--- src/rtl/z80_sequencer.sv ---
// Z80-subset instruction sequencer: fetch, decode and control strobes for
// NOP, LD r,n, LD r,r', 8-bit ALU on registers, and HALT.
module z80_sequencer (
  input  logic        clk,
  input  logic        reset,
  input  logic [7:0]  data_bus,
  input  logic        mem_ready,
  output logic        mem_rd,
  output logic        pc_inc,
  output logic        m1,
  output logic        read,
  output logic [3:0]  RE,
  output logic [15:0] WE,
  output logic [7:0]  alu_ld_r,
  output logic [3:0]  alu_re_r,
  output logic [2:0]  alu_op,
  output logic [7:0]  ir,
  output logic        halted,
  output logic        illegal
);

  localparam logic [2:0] S_FETCH   = 3'd0;
  localparam logic [2:0] S_DECODE  = 3'd1;
  localparam logic [2:0] S_OPERAND = 3'd2;
  localparam logic [2:0] S_XFER    = 3'd3;
  localparam logic [2:0] S_EXEC    = 3'd4;
  localparam logic [2:0] S_WB      = 3'd5;
  localparam logic [2:0] S_HALTED  = 3'd6;

  logic [2:0] r_state;
  logic [2:0] w_next;
  logic [2:0] w_dec_next;
  logic [7:0] r_ir;
  logic       w_bad;

  logic [2:0] w_dst;
  logic [2:0] w_src;
  logic       w_dst_m;
  logic       w_src_m;
  logic       w_is_nop;
  logic       w_is_ldn;
  logic       w_is_halt;
  logic       w_is_xfer;
  logic       w_is_alu;

  logic        w_mem_rd;
  logic        w_m1;
  logic        w_pc_inc;
  logic        w_read;
  logic [3:0]  w_re;
  logic [15:0] w_we;
  logic [7:0]  w_ld;
  logic [3:0]  w_are;
  logic [2:0]  w_op;
  logic        w_hlt;
  logic        w_ill;

  // rrr -> register-file select: A is 0, B..L are 2..7
  function automatic logic [3:0] f_code(input logic [2:0] rrr);
    f_code = (rrr == 3'b111) ? 4'd0 : {1'b0, rrr} + 4'd2;
  endfunction

  function automatic logic [15:0] f_we(input logic [2:0] rrr);
    f_we = 16'h0001 << (f_code(rrr) + 4'd2);
  endfunction

  assign w_dst   = r_ir[5:3];
  assign w_src   = r_ir[2:0];
  assign w_dst_m = (w_dst == 3'b110);
  assign w_src_m = (w_src == 3'b110);

  assign w_is_nop  = (r_ir == 8'h00);
  assign w_is_halt = (r_ir == 8'h76);
  assign w_is_ldn  = (r_ir[7:6] == 2'b00) && w_src_m && !w_dst_m;
  assign w_is_xfer = (r_ir[7:6] == 2'b01) && !w_src_m && !w_dst_m;
  assign w_is_alu  = (r_ir[7:6] == 2'b10) && !w_src_m;

  always_comb begin
    w_dec_next = S_FETCH;
    w_bad      = 1'b0;
    unique case (1'b1)
      w_is_nop:  w_dec_next = S_FETCH;
      w_is_ldn:  w_dec_next = S_OPERAND;
      w_is_halt: w_dec_next = S_HALTED;
      w_is_xfer: w_dec_next = S_XFER;
      w_is_alu:  w_dec_next = S_EXEC;
      default:   w_bad      = 1'b1;
    endcase
  end

  always_comb begin
    w_next = S_FETCH;
    unique case (r_state)
      S_FETCH:   w_next = mem_ready ? S_DECODE : S_FETCH;
      S_DECODE:  w_next = w_dec_next;
      S_OPERAND: w_next = mem_ready ? S_FETCH : S_OPERAND;
      S_XFER:    w_next = S_FETCH;
      S_EXEC:    w_next = S_WB;
      S_WB:      w_next = S_FETCH;
      S_HALTED:  w_next = S_HALTED;
      default:   w_next = S_FETCH;
    endcase
  end

  always_comb begin
    w_mem_rd = 1'b0;
    w_m1     = 1'b0;
    w_pc_inc = 1'b0;
    w_read   = 1'b0;
    w_re     = 4'd0;
    w_we     = 16'h0000;
    w_ld     = 8'h00;
    w_are    = 4'd0;
    w_op     = 3'd0;
    w_hlt    = 1'b0;
    w_ill    = 1'b0;
    unique case (r_state)
      S_FETCH: begin
        w_mem_rd = 1'b1;
        w_m1     = 1'b1;
        w_pc_inc = mem_ready;
      end
      S_DECODE: w_ill = w_bad;
      S_OPERAND: begin
        w_mem_rd = 1'b1;
        if (mem_ready) begin
          w_pc_inc = 1'b1;
          w_we     = f_we(w_dst);
        end
      end
      S_XFER: begin
        w_read = 1'b1;
        w_re   = f_code(w_src);
        w_we   = f_we(w_dst);
      end
      S_EXEC: begin
        w_are = f_code(w_src);
        w_op  = w_dst;
      end
      // CP only updates flags
      S_WB: begin
        w_are = f_code(w_src);
        w_op  = w_dst;
        w_ld  = (w_dst == 3'b111) ? 8'h80 : 8'h81;
      end
      S_HALTED: w_hlt = 1'b1;
      default: ;
    endcase
  end

  always_ff @(posedge clk) begin
    if (reset) begin
      r_state <= S_FETCH;
      r_ir    <= 8'h00;
    end else begin
      r_state <= w_next;
      if (r_state == S_FETCH && mem_ready)
        r_ir <= data_bus;
    end
  end

  // while reset is held only the fetch request is visible
  assign mem_rd   = w_mem_rd;
  assign m1       = w_m1;
  assign pc_inc   = w_pc_inc & ~reset;
  assign read     = w_read & ~reset;
  assign RE       = reset ? 4'd0 : w_re;
  assign WE       = reset ? 16'h0000 : w_we;
  assign alu_ld_r = reset ? 8'h00 : w_ld;
  assign alu_re_r = reset ? 4'd0 : w_are;
  assign alu_op   = reset ? 3'd0 : w_op;
  assign ir       = reset ? 8'h00 : r_ir;
  assign halted   = w_hlt & ~reset;
  assign illegal  = w_ill & ~reset;

endmodule
--- config.mk ---
export PLATFORM = asap7
export DESIGN_NAME = z80_sequencer
export DESIGN_NICKNAME = d
export VERILOG_FILES = /design/src/rtl/z80_sequencer.sv
export SDC_FILE = /design/constraint.sdc
export NUM_CORES = 1
export LEC_CHECK = 0
export ABC_AREA = 1
export BUFFER_PORTS_ARGS = -buffer_cell BUFx4_ASAP7_75t_R
export CAP_MARGIN = 15
export CORE_ASPECT_RATIO = 2
export CORE_MARGIN = 1
export CORE_UTILIZATION = 40
export CORNER = WC
export CTS_CLUSTER_SIZE = 14
export DETAILED_ROUTE_END_ITERATION = 8
export GPL_TIMING_DRIVEN = 0
export HOLD_SLACK_MARGIN = 3.0
export PLACE_DENSITY = 0.76
export SYNTH_ARGS = -nofsm -noshare
export SYNTH_HDL_FRONTEND = slang
export SYNTH_SLANG_ARGS = --single-unit
export TNS_END_PERCENT = 10
--- constraint.sdc ---
# times in ps, capacitances in fF
create_clock -name clk -period 390 [get_ports clk]
set_input_delay 78 -clock clk [delete_from_list [all_inputs] [get_ports clk]]
set_output_delay 78 -clock clk [all_outputs]
set_load 1 [all_outputs]
==> results.md, run 1 <==
* # diodes at 0
* Largest net degree at the start of global routing at 11
* Crit path time final at 442.4 ps
* Synth area leaders: DFFHQNx1 21%, AND3x1 11%, NOR2x1 9.8%, BUFx2 8.7%, OA21x2 7.4%
* Core area at 36.16 um2
* Clock Latency Late Sink at a little under 60 ps
* Routed M3 length at 220 um
* Final Hold Vio Count at 0
* # hold bufs at CTS at 0
* CTS Buf Count at 3
* Num ports at 60
* Critical Path Source: r_state[1]
* Pre-antenna DRT Iters at 2
* Fraction of layout instances using a drive strength above 1 at between 50 and 60%
* DRT Wirelength at around 380 um
* Post-DR wirelength/cell at roughly 1.3 um
* Synth cell types at 24
* Flops & latches, synth at 11
* Endpoints failing setup at 24
* Sequential area share after synthesis at 21.15%
* GP Congestion at 0.5016
* Failing checks: setup timing
* Hold Path Class: input pin to flop
* Syn. warnings at 1
* Fmax at approximately 2.3 GHz
* Gr ovfl total at 0
* Commonest non-fill, non-tap cells in the layout: 36 x BUFx2, 31 x BUFx4, 18 x AND3x1
* Synthesized area per cell at between 0.1 and 0.15 um2
* CP endpoint: WE[6]
* Layout Nets at around 230
* M2 wire length at 106 um
* Area grow syn2layout at 62.41%
* Sink Count at 11
* RSZ-0062 raised after global routing: yes
* Worst R2R Path Depth at 8
* Critical Path AT at 364 ps
* CTS max path bufs at 2
* Register clock-pin slew on the reported worst setup and hold paths at 31 ps
* Pleak at around 420 nW
* Crit path launch type: flop
* Die Width at between 6 and 7 um
* Commonest non-fill, non-tap cell in the layout: BUFx2
* Syn Inst Count at about 140
* Die height at about 11 um
* Worst path required time at 312 ps
* DR vias at 1,406
* TritonCTS clock tree: done
* Setup CP Type: flop to output pin
* Reg-to-reg startpoint: r_state[2]
* Row count at 31
* Via-per-instance ratio at a little under 5
* Drt drc at 0
* Worst Skew at approximately 3.5 ps
* Total GRT Usage at 7.206%
* Initial core utilization at between 40% and 50%
* Root buffer cell: BUFx2
* PD cells at 3643 nW/um2
* R2r endpoint: r_ir[2]
* Synth area leader: DFFHQNx1
* Fin Setup TNS at -801.1 ps
* Final Cycle Share at 113.4%
* HPWL Detailed at around 320 um
* Max IR drop VDD at between 1 and 1.5 mV
* Maximum Capacitance Violations at 0
* Mapped Area at 15.16 um2
* H-tree levels at 1
* Crit-path max FO at 3
* Detail Route M4 WL at about 27 um
* Reg2Reg Setup Slack at between 50 and 60 ps
* Outcome: finished with violations
* Yosys top cell area share at 21.15%
* CP Capture Type: output pin
* Vias in the first global route at 1,457
* First-pass GRT wire length at between 600 and 700 um
* Routed Antenna Nets at 0
* Top sig layer: M5
* Worst Max-Slew Pin Slew at a little over 90 ps
* Relative max-transition margin at between 70% and 80%
* Final Worst Setup Slack at -52.38 ps
* DR iter-0 viols at 16
* Final Total Pwr at 0.00008972 W
* Die ar. at between 60 and 70 um2
* Port Buf Inserts at 45
* Final slew viol count at 0
==> cell type report <==
type / count / area [um2]
fill: 217 / 11.53
multi-input combinational: 91 / 9.535
timing repair buffer: 64 / 6.328
sequential: 11 / 3.208
buffer: 21 / 1.910
tap: 62 / 1.808
inverter: 17 / 0.9331
tie: 14 / 0.6124
clock buffer: 4 / 0.2916
==> through the flow <==
stage               worst slack [ps]  util (%)  cells  area, um2  hold WS (ps)
detailed placement            -30.36     61.21    262      22.13         102.6
floorplan                      24.03         -    155      15.73         88.31
global route                  -70.48     68.10    284      24.63         56.57
global placement              -26.55     61.21    262      22.13         98.59
finish                        -52.38     68.10    284      24.63         59.89
CTS                           -52.33     66.37    277      24.00         58.94
==> Yosys cell counts <==
library cell and number:
NOR3x1 1, NAND3x1 4, BUFx3 2, DFFHQNx1 11, OAI21x1 7, BUFx12f 1, AO21x1 3, INVx4 2
AND4x1 2, BUFx2 18, AND2x4 1, OR3x1 1, AND2x2 10, NAND2x2 1, TIELOx1 1, INVx2 2
AND3x1 19, NOR2x2 2, NOR2x1 17, INVx1 13, OA21x2 11, BUFx6f 1, NAND2x1 5, AOI21x1 7
==> report_power, final <==
group | leakage, nW | total, W | internal [W] | switching, W
Clock | 3.77 | 0.0000165 | 0.00000807 | 0.00000844
Sequential | 30.5 | 0.0000315 | 0.0000295 | 0.00000190
Combinational | 381 | 0.0000417 | 0.0000209 | 0.0000204
==> sequential cells by signal, summed over array words and instances, names as in the netlist <==
register and cells:
r_ir 8, r_state 3
==> worst min-delay path by stage <==
stage	cells past startpoint	from	slack [ps]	end
floorplan	2	data_bus[1]	88	r_ir[1]
global placement	1	r_ir[2]	99	r_ir[2]
detailed placement	1	r_ir[2]	103	r_ir[2]
CTS	3	data_bus[1]	59	r_ir[1]
global route	3	data_bus[1]	57	r_ir[1]
finish	3	data_bus[1]	60	r_ir[1]
==> kinds of logic (layout without fill, tap and decap cells) <==
kind of cell           Yosys count  after routing  synth area share (%)
and+or+nand+nor                 63             63                 40.48
DFF                             11             11                 21.15
buffers and inverters           39            106                 18.17
AOI/OAI and AO/OA               28             28                 19.90
other                            1             14                0.2885
==> timing repair <==
| action | in CTS | in global routing |
|---|---|---|
| endpoints found under the setup margin | 24 | 25 |
| resized for setup | 27 | 7 |
| setup buffers | 12 | 7 |
| pin swaps | 16 | 8 |
==> metal layers <==
layer	vias to the layer above	GRT usage [%]
M1	587	-
M2	703	10.70
M3	78	17.51
M4	38	2.497
M5	0	3.868
M6	0	0
M7	-	0
==> worst max-delay path, cell delays in order (launching register included) <==
cell and delay (ps):
DFFHQNx1 102, BUFx3 45, NOR2x2 22, OAI21x1 32
NOR2x1 30, AND3x1 45, BUFx4f 28
Note: power is estimated with default switching activity, not from simulation.
==> inputs of run 2 (changes only) <==
Settings changed: CORE_UTILIZATION 40 to 45, PLACE_DENSITY 0.76 to 0.83.
==> results.md, run 2 (synthesis results as in run 1) <==
* Sink Count at 11 (unchanged)
* Post-DR wirelength/cell at 1.300 um (was 1.342 um)
* RSZ-0062 raised after global routing: yes (unchanged)
* Register clock-pin slew on the reported worst setup and hold paths at 33 ps (was 31 ps)
* Routed Antenna Nets at 0 (unchanged)
* Via-per-instance ratio at 4.834 (was 4.951)
* FF+latch area at 3.208 um2 (unchanged)
* Crit path launch type: flop (unchanged)
* Worst R2R Path Depth at 8 (unchanged)
* Initial core utilization at 46.22% (was 41.94%)
* Die height at 10.21 um (was 10.71 um)
* Pint at 0.00005898 W (was 0.00005852 W)
* HPWL Detailed at 287.7 um (was 321.4 um)
* Commonest non-fill, non-tap cells in the layout: 37 x BUFx2, 30 x BUFx4, 18 x AND3x1 (was 36 x BUFx2, 31 x BUFx4, 18 x AND3x1)
* CTS max path bufs at 2 (unchanged)
* Die ar. at 62.31 um2 (was 68.02 um2)
* Row count at 30 (was 31)
* Multi-input logic area at 9.637 um2 (was 9.535 um2)
* Layout Nets at 235 (was 234)
* Total GRT Usage at 7.365% (was 7.206%)
* Final Worst Setup Slack at -51.27 ps (was -52.38 ps)
* Core area at 32.81 um2 (was 36.16 um2)
* Worst Skew at 3.429 ps (was 3.471 ps)
* Commonest non-fill, non-tap cell in the layout: BUFx2 (unchanged)
* Reg-to-reg startpoint: r_state[2] (unchanged)
* Pre-antenna DRT Iters at 3 (was 2)
* Outcome: finished with violations (unchanged)
* Largest net degree at the start of global routing at 11 (unchanged)
* Num ports at 60 (unchanged)
* Comb power frac at 47.1% (was 46.5%)
* Gr ovfl total at 0 (unchanged)
* Hold Startpoint: data_bus[1] (unchanged)
* Max IR drop VDD at 0.9550 mV (was 1.046 mV)
* Pleak at 414.9 nW (was 415.3 nW)
* Failing checks: setup timing (unchanged)
* DR vias at 1,368 (was 1,406)
* Setup CP Type: flop to output pin (unchanged)
* Root buffer cell: BUFx2 (unchanged)
* First-pass GRT wire length at 577 um (was 626 um)
* Hold_ws at 59.88 ps (was 59.89 ps)
* Fraction of layout instances using a drive strength above 1 at 56.95% (was 57.66%)
* Filler cells at 188 (was 217)
* Switching Share at 34.60% (was 34.31%)
* Worst path required time at 312 ps (about the same)
* Finished Layout Cells at 283 (was 284)
* Hold path depth at 3 (unchanged)
* Sequential share of power at 34.2% (was 35.1%)
* TritonCTS clock tree: done (unchanged)
* GP Congestion at 0.4994 (was 0.5016)
* H-tree levels at 1 (unchanged)
* Relative max-transition margin at 71.87% (was 71.49%)
* Worst Max-Slew Pin Slew at 90.00 ps (was 91.22 ps)
* Final slew viol count at 0 (unchanged)
* Die Width at 6.104 um (was 6.353 um)
* Critical Path Source: r_ir[1] (was r_state[1])
* Vias in the first global route at 1,380 (was 1,457)
* Net Switching at 0.00003142 W (was 0.00003078 W)
* Port Buf Inserts at 45 (unchanged)
* CP Capture Type: output pin (unchanged)
* Max FFs per register at 8 (unchanged)
* Crit path time final at 441.3 ps (was 442.4 ps)
* Clock power frac at 18.7% (was 18.4%)
* Crit-path max FO at 4 (was 3)
* Area grow syn2layout at 62.50% (was 62.41%)
* Critical Path AT at 363 ps (was 364 ps)
* DRT Wirelength at 368 um (was 381 um)
* DR iter-0 viols at 15 (was 16)
* CTS Buf Count at 3 (unchanged)
* Largest Register: r_ir (unchanged)
* Biggest regs: r_ir: 8 flops, r_state: 3 flops (unchanged)
* Clock Latency Late Sink at 59 ps (about the same)
* Fmax at 2.266 GHz (was 2.261 GHz)
* Hold Path Class: input pin to flop (unchanged)
* Endpoints failing setup at 23 (was 24)
* PD cells at 3685 nW/um2 (was 3643 nW/um2)
* # diodes at 0 (unchanged)
* Final Hold Vio Count at 0 (unchanged)
* Final Cycle Share at 113.1% (was 113.4%)
* Fin Setup TNS at -704.4 ps (was -801.1 ps)
* Maximum Capacitance Violations at 0 (unchanged)
* Cells after DPL at 260 (was 262)
* Drt drc at 0 (unchanged)
## run 2: cell types whose count changed in the layout (fill, tap and decap cells not counted), sizes merged
cell / before / now
BUF: 89 / 90
## run 2: path summary, 6_finish.rpt
kind	endpoint	slack [ps]
hold reg to reg	r_ir[2]	116
setup reg to reg	r_ir[2]	44
hold / removal	r_ir[1]	60
setup / recovery	illegal	-51
## run 2: routing by layer
layer	vias up	GRT usage (%)	wire length (um)
M6	0	0	0
M2	671	13.08	111
M7	-	0	0
M1	589	-	-
M3	85	15.91	191
M5	0	3.559	21
M4	23	3.043	45
## run 2: power groups by stage
stage                     Clock [W]  Sequential, W  Combinational (W)
after floorplan                   0      0.0000327          0.0000270
after global placement            0      0.0000329          0.0000352
after detailed placement          0      0.0000329          0.0000355
after CTS                 0.0000172      0.0000310          0.0000420
after global routing      0.0000180      0.0000312          0.0000447
final                     0.0000170      0.0000311          0.0000428
## run 2: through the flow
step	area (um2)	setup WS (ps)	power [W]	util (%)
floorplan	15.73	24.03	0.00005970	-
global placement	22.07	-27.88	0.00006809	67.29
detailed placement	22.07	-27.57	0.00006841	67.29
CTS	24.36	-52.95	0.00009015	74.27
global route	24.64	-65.46	0.00009381	75.11
finish	24.64	-51.27	0.00009081	75.11
## run 2: layout make-up
| cell class | count | area share, % |
|---|---|---|
| Sequential cell | 11 | 13.02 |
| Clock buffer | 4 | 1.183 |
| Inverter | 17 | 3.669 |
| Buffer | 21 | 7.633 |
| Multi-Input combinational cell | 91 | 39.11 |
| Tap cell | 60 | 7.101 |
| Tie cell | 14 | 2.485 |
| Timing Repair Buffer | 65 | 25.80 |
## run 2: repair_timing
| item | in CTS | in global routing |
|---|---|---|
| hold buffers | 0 | 0 |
| pin swaps | 21 | 7 |
| gates cloned | 0 | 0 |
| setup endpoints to repair | 24 | 26 |
| resized for setup | 27 | 4 |
| setup buffers | 17 | 3 |
## run 2: critical path: stages (launching register included)
cell and delay (ps):
DFFHQNx1 84, BUFx6f 36, NOR2x2 26, BUFx3 36, NAND3x1 17, AOI21x1 25, NOR2x1 19, AND2x2 33
BUFx6f 25
==> inputs of run 3 (changes only) <==
--- a/config.mk
+++ b/config.mk
@@ -15,7 +15,7 @@
 export CTS_CLUSTER_SIZE = 14
 export DETAILED_ROUTE_END_ITERATION = 8
-export GPL_TIMING_DRIVEN = 0
 export HOLD_SLACK_MARGIN = 3.0
 export PLACE_DENSITY = 0.83
+export SETUP_SLACK_MARGIN = 10.0
 export SYNTH_ARGS = -nofsm -noshare
 export SYNTH_HDL_FRONTEND = slang
==> constraint.sdc (replaced) <==
# times in ps, capacitances in fF
create_clock -name clk -period 390 [get_ports clk]
set_input_delay 39 -clock clk [delete_from_list [all_inputs] [get_ports clk]]
set_output_delay 39 -clock clk [all_outputs]
set_load 1 [all_outputs]
==> results.md, run 3 (synthesis results as in run 1) <==
* Outcome: finished with violations (unchanged)
* Failing checks: setup timing (unchanged)
* Net Switching at 0.00002936 W (was 0.00003142 W)
* Endpoints failing setup at 14 (was 23)
* Post-DR wirelength/cell at 1.347 um (was 1.300 um)
* DR vias at 1,342 (was 1,368)
* Fin Setup TNS at -65.09 ps (was -704.4 ps)
* Largest Register: r_ir (unchanged)
* Layout Nets at 217 (was 235)
* Sequential share of power at 37.5% (was 34.2%)
* First-pass GRT wire length at 562 um (was 577 um)
* Worst path required time at 351 ps (was 312 ps)
* Core area at 32.81 um2 (unchanged)
* Vias in the first global route at 1,365 (was 1,380)
* Die ar. at 62.31 um2 (unchanged)
* GP Congestion at 0.5178 (was 0.4994)
* Pre-antenna DRT Iters at 2 (was 3)
* Gr ovfl total at 0 (unchanged)
* Fmax at 2.484 GHz (was 2.266 GHz)
* Hold Path Class: input pin to flop (unchanged)
* Area grow syn2layout at 47.21% (was 62.50%)
* TritonCTS clock tree: done (unchanged)
* Worst Skew at 3.888 ps (was 3.429 ps)
* Num ports at 60 (unchanged)
* Filler cells at 219 (was 188)
* Drt drc at 0 (unchanged)
* Routed Antenna Nets at 0 (unchanged)
* Crit path launch type: flop (unchanged)
* Final Worst Setup Slack at -12.56 ps (was -51.27 ps)
* # diodes at 0 (unchanged)
* Relative max-transition margin at 72.65% (was 71.87%)
* Final Hold Vio Count at 0 (unchanged)
* CTS max path bufs at 2 (unchanged)
* Buf+Inv Stages, Crit Path at 2 (was 3)
* Sink Count at 11 (unchanged)
* CP Capture Type: output pin (unchanged)
* DRT Wirelength at 357 um (was 368 um)
* Crit-path max FO at 3 (was 4)
* Max FFs per register at 8 (unchanged)
* Initial core utilization at 46.22% (unchanged)
* Comb power frac at 42.9% (was 47.1%)
* Register clock-pin slew on the reported worst setup and hold paths at 32 ps (was 33 ps)
* Final Total Pwr at 0.00008509 W (was 0.00009081 W)
* Slowest CP cell: DFFHQNx1 (unchanged)
* DR iter-0 viols at 15 (unchanged)
* Total GRT Usage at 7.150% (was 7.365%)
* Biggest regs: r_ir: 8 flops, r_state: 3 flops (unchanged)
* CP delay by family, top: simple AND/OR/NAND/NOR gates (was buffers and inverters)
* Final Cycle Share at 103.2% (was 113.1%)
* RSZ-0062 raised after global routing: yes (unchanged)
* Clock power frac at 19.6% (was 18.7%)
* Maximum Capacitance Violations at 0 (unchanged)
* Commonest non-fill, non-tap cell in the layout: BUFx4 (was BUFx2)
* Max IR drop VDD at 0.8594 mV (was 0.9550 mV)
* Post-DP Area at 20.98 um2 (was 22.07 um2)
* Max incr delay on CP at 94 ps (was 84 ps)
* Crit-path cells: BUFx3 > NAND2x2 > NOR2x1 > AND2x2 > OAI21x1 > NOR2x1 > AND2x2 > BUFx6f (was BUFx6f > NOR2x2 > BUFx3 > NAND3x1 > AOI21x1 > NOR2x1 > AND2x2 > BUFx6f)
* Die Width at 6.104 um (unchanged)
* Design area at 22.32 um2 (was 24.64 um2)
* Clock Latency Late Sink at 59 ps (about the same)
* Row count at 30 (unchanged)
* HPWL Detailed at 304.4 um (was 287.7 um)
* Fraction of layout instances using a drive strength above 1 at 50.73% (was 56.95%)
* Die height at 10.21 um (unchanged)
* Commonest non-fill, non-tap cells in the layout: 44 x BUFx4, 24 x BUFx2, 19 x AND3x1 (was 37 x BUFx2, 30 x BUFx4, 18 x AND3x1)
* Crit path time final at 402.6 ps (was 441.3 ps)
* CTS Buf Count at 3 (unchanged)
* Port Buf Inserts at 45 (unchanged)
* Worst Max-Slew Pin Slew at 87.53 ps (was 90.00 ps)
* Final slew viol count at 0 (unchanged)
* PD cells at 3812 nW/um2 (was 3685 nW/um2)
* Critical Path AT at 364 ps (was 363 ps)
* Multi-input logic area at 9.215 um2 (was 9.637 um2)
* FF+latch area at 3.208 um2 (unchanged)
* Setup CP Type: flop to output pin (unchanged)
* Via-per-instance ratio at 5.064 (was 4.834)
* Hold_ws at 21.98 ps (was 59.88 ps)
* Root buffer cell: BUFx2 (unchanged)
* Switching Share at 34.51% (was 34.60%)
* Pleak at 353.0 nW (was 414.9 nW)
* Largest net degree at the start of global routing at 12 (was 11)
* H-tree levels at 1 (unchanged)
* Pint at 0.00005537 W (was 0.00005898 W)
* Reg2Reg Setup Slack at 48 ps (was 44 ps)
* Setup WS pre-CTS at 30.98 ps (was -27.57 ps)
[run 3: timing repair]
item | in CTS | in global routing
resized for setup | 5 | 1
setup endpoints to repair | 19 | 18
setup buffers | 11 | 1
pin swaps | 6 | 1
hold buffers | 0 | 0
[run 3: through the flow]
step | std cells | utilization, %
5_1_grt | 265 | 68.04
3_3_place_gp | 249 | 63.96
6_report | 265 | 68.04
2_1_floorplan | 155 | -
3_5_place_dp | 249 | 63.96
4_1_cts | 264 | 67.78
[run 3: tightest hold or removal path, cell delays in order]
cell,delay [ps]
BUFx4,34
OAI21x1,18
AOI21x1,13
[run 3: metal layers]
layer  routed length (um)  global-route usage, %  vias up
M3                    184                  16.22       88
M4                     47                  3.397       24
M5                     24                  3.765        0
M7                      0                      0        -
M1                      -                      -      554
M6                      0                      0        0
M2                    101                  11.05      676
[run 3: final cells by class]
cell class / count / area share (%)
tie: 14 / 2.743
clock buffer: 4 / 1.306
sequential: 11 / 14.37
tap: 60 / 7.838
timing repair buffer: 68 / 28.48
inverter: 17 / 3.984
multi-input combinational: 91 / 41.28
[run 3: path summary, 6_finish.rpt]
path                                  start         end  depth (start not counted)
worst max-delay path             r_state[2]     illegal                          8
worst min-delay path            data_bus[1]     r_ir[1]                          3
worst max register to register   r_state[2]     r_ir[2]                          8
worst min register to register   r_state[2]  r_state[2]                          3
[run 3: power by group through the flow]
stage / logic (W) / registers [W] / clock network, W
floorplan: 0.0000270 / 0.0000327 / 0
global placement: 0.0000323 / 0.0000332 / 0
detailed placement: 0.0000327 / 0.0000333 / 0
CTS: 0.0000362 / 0.0000319 / 0.0000170
global route: 0.0000382 / 0.0000321 / 0.0000178
finish: 0.0000365 / 0.0000319 / 0.0000166
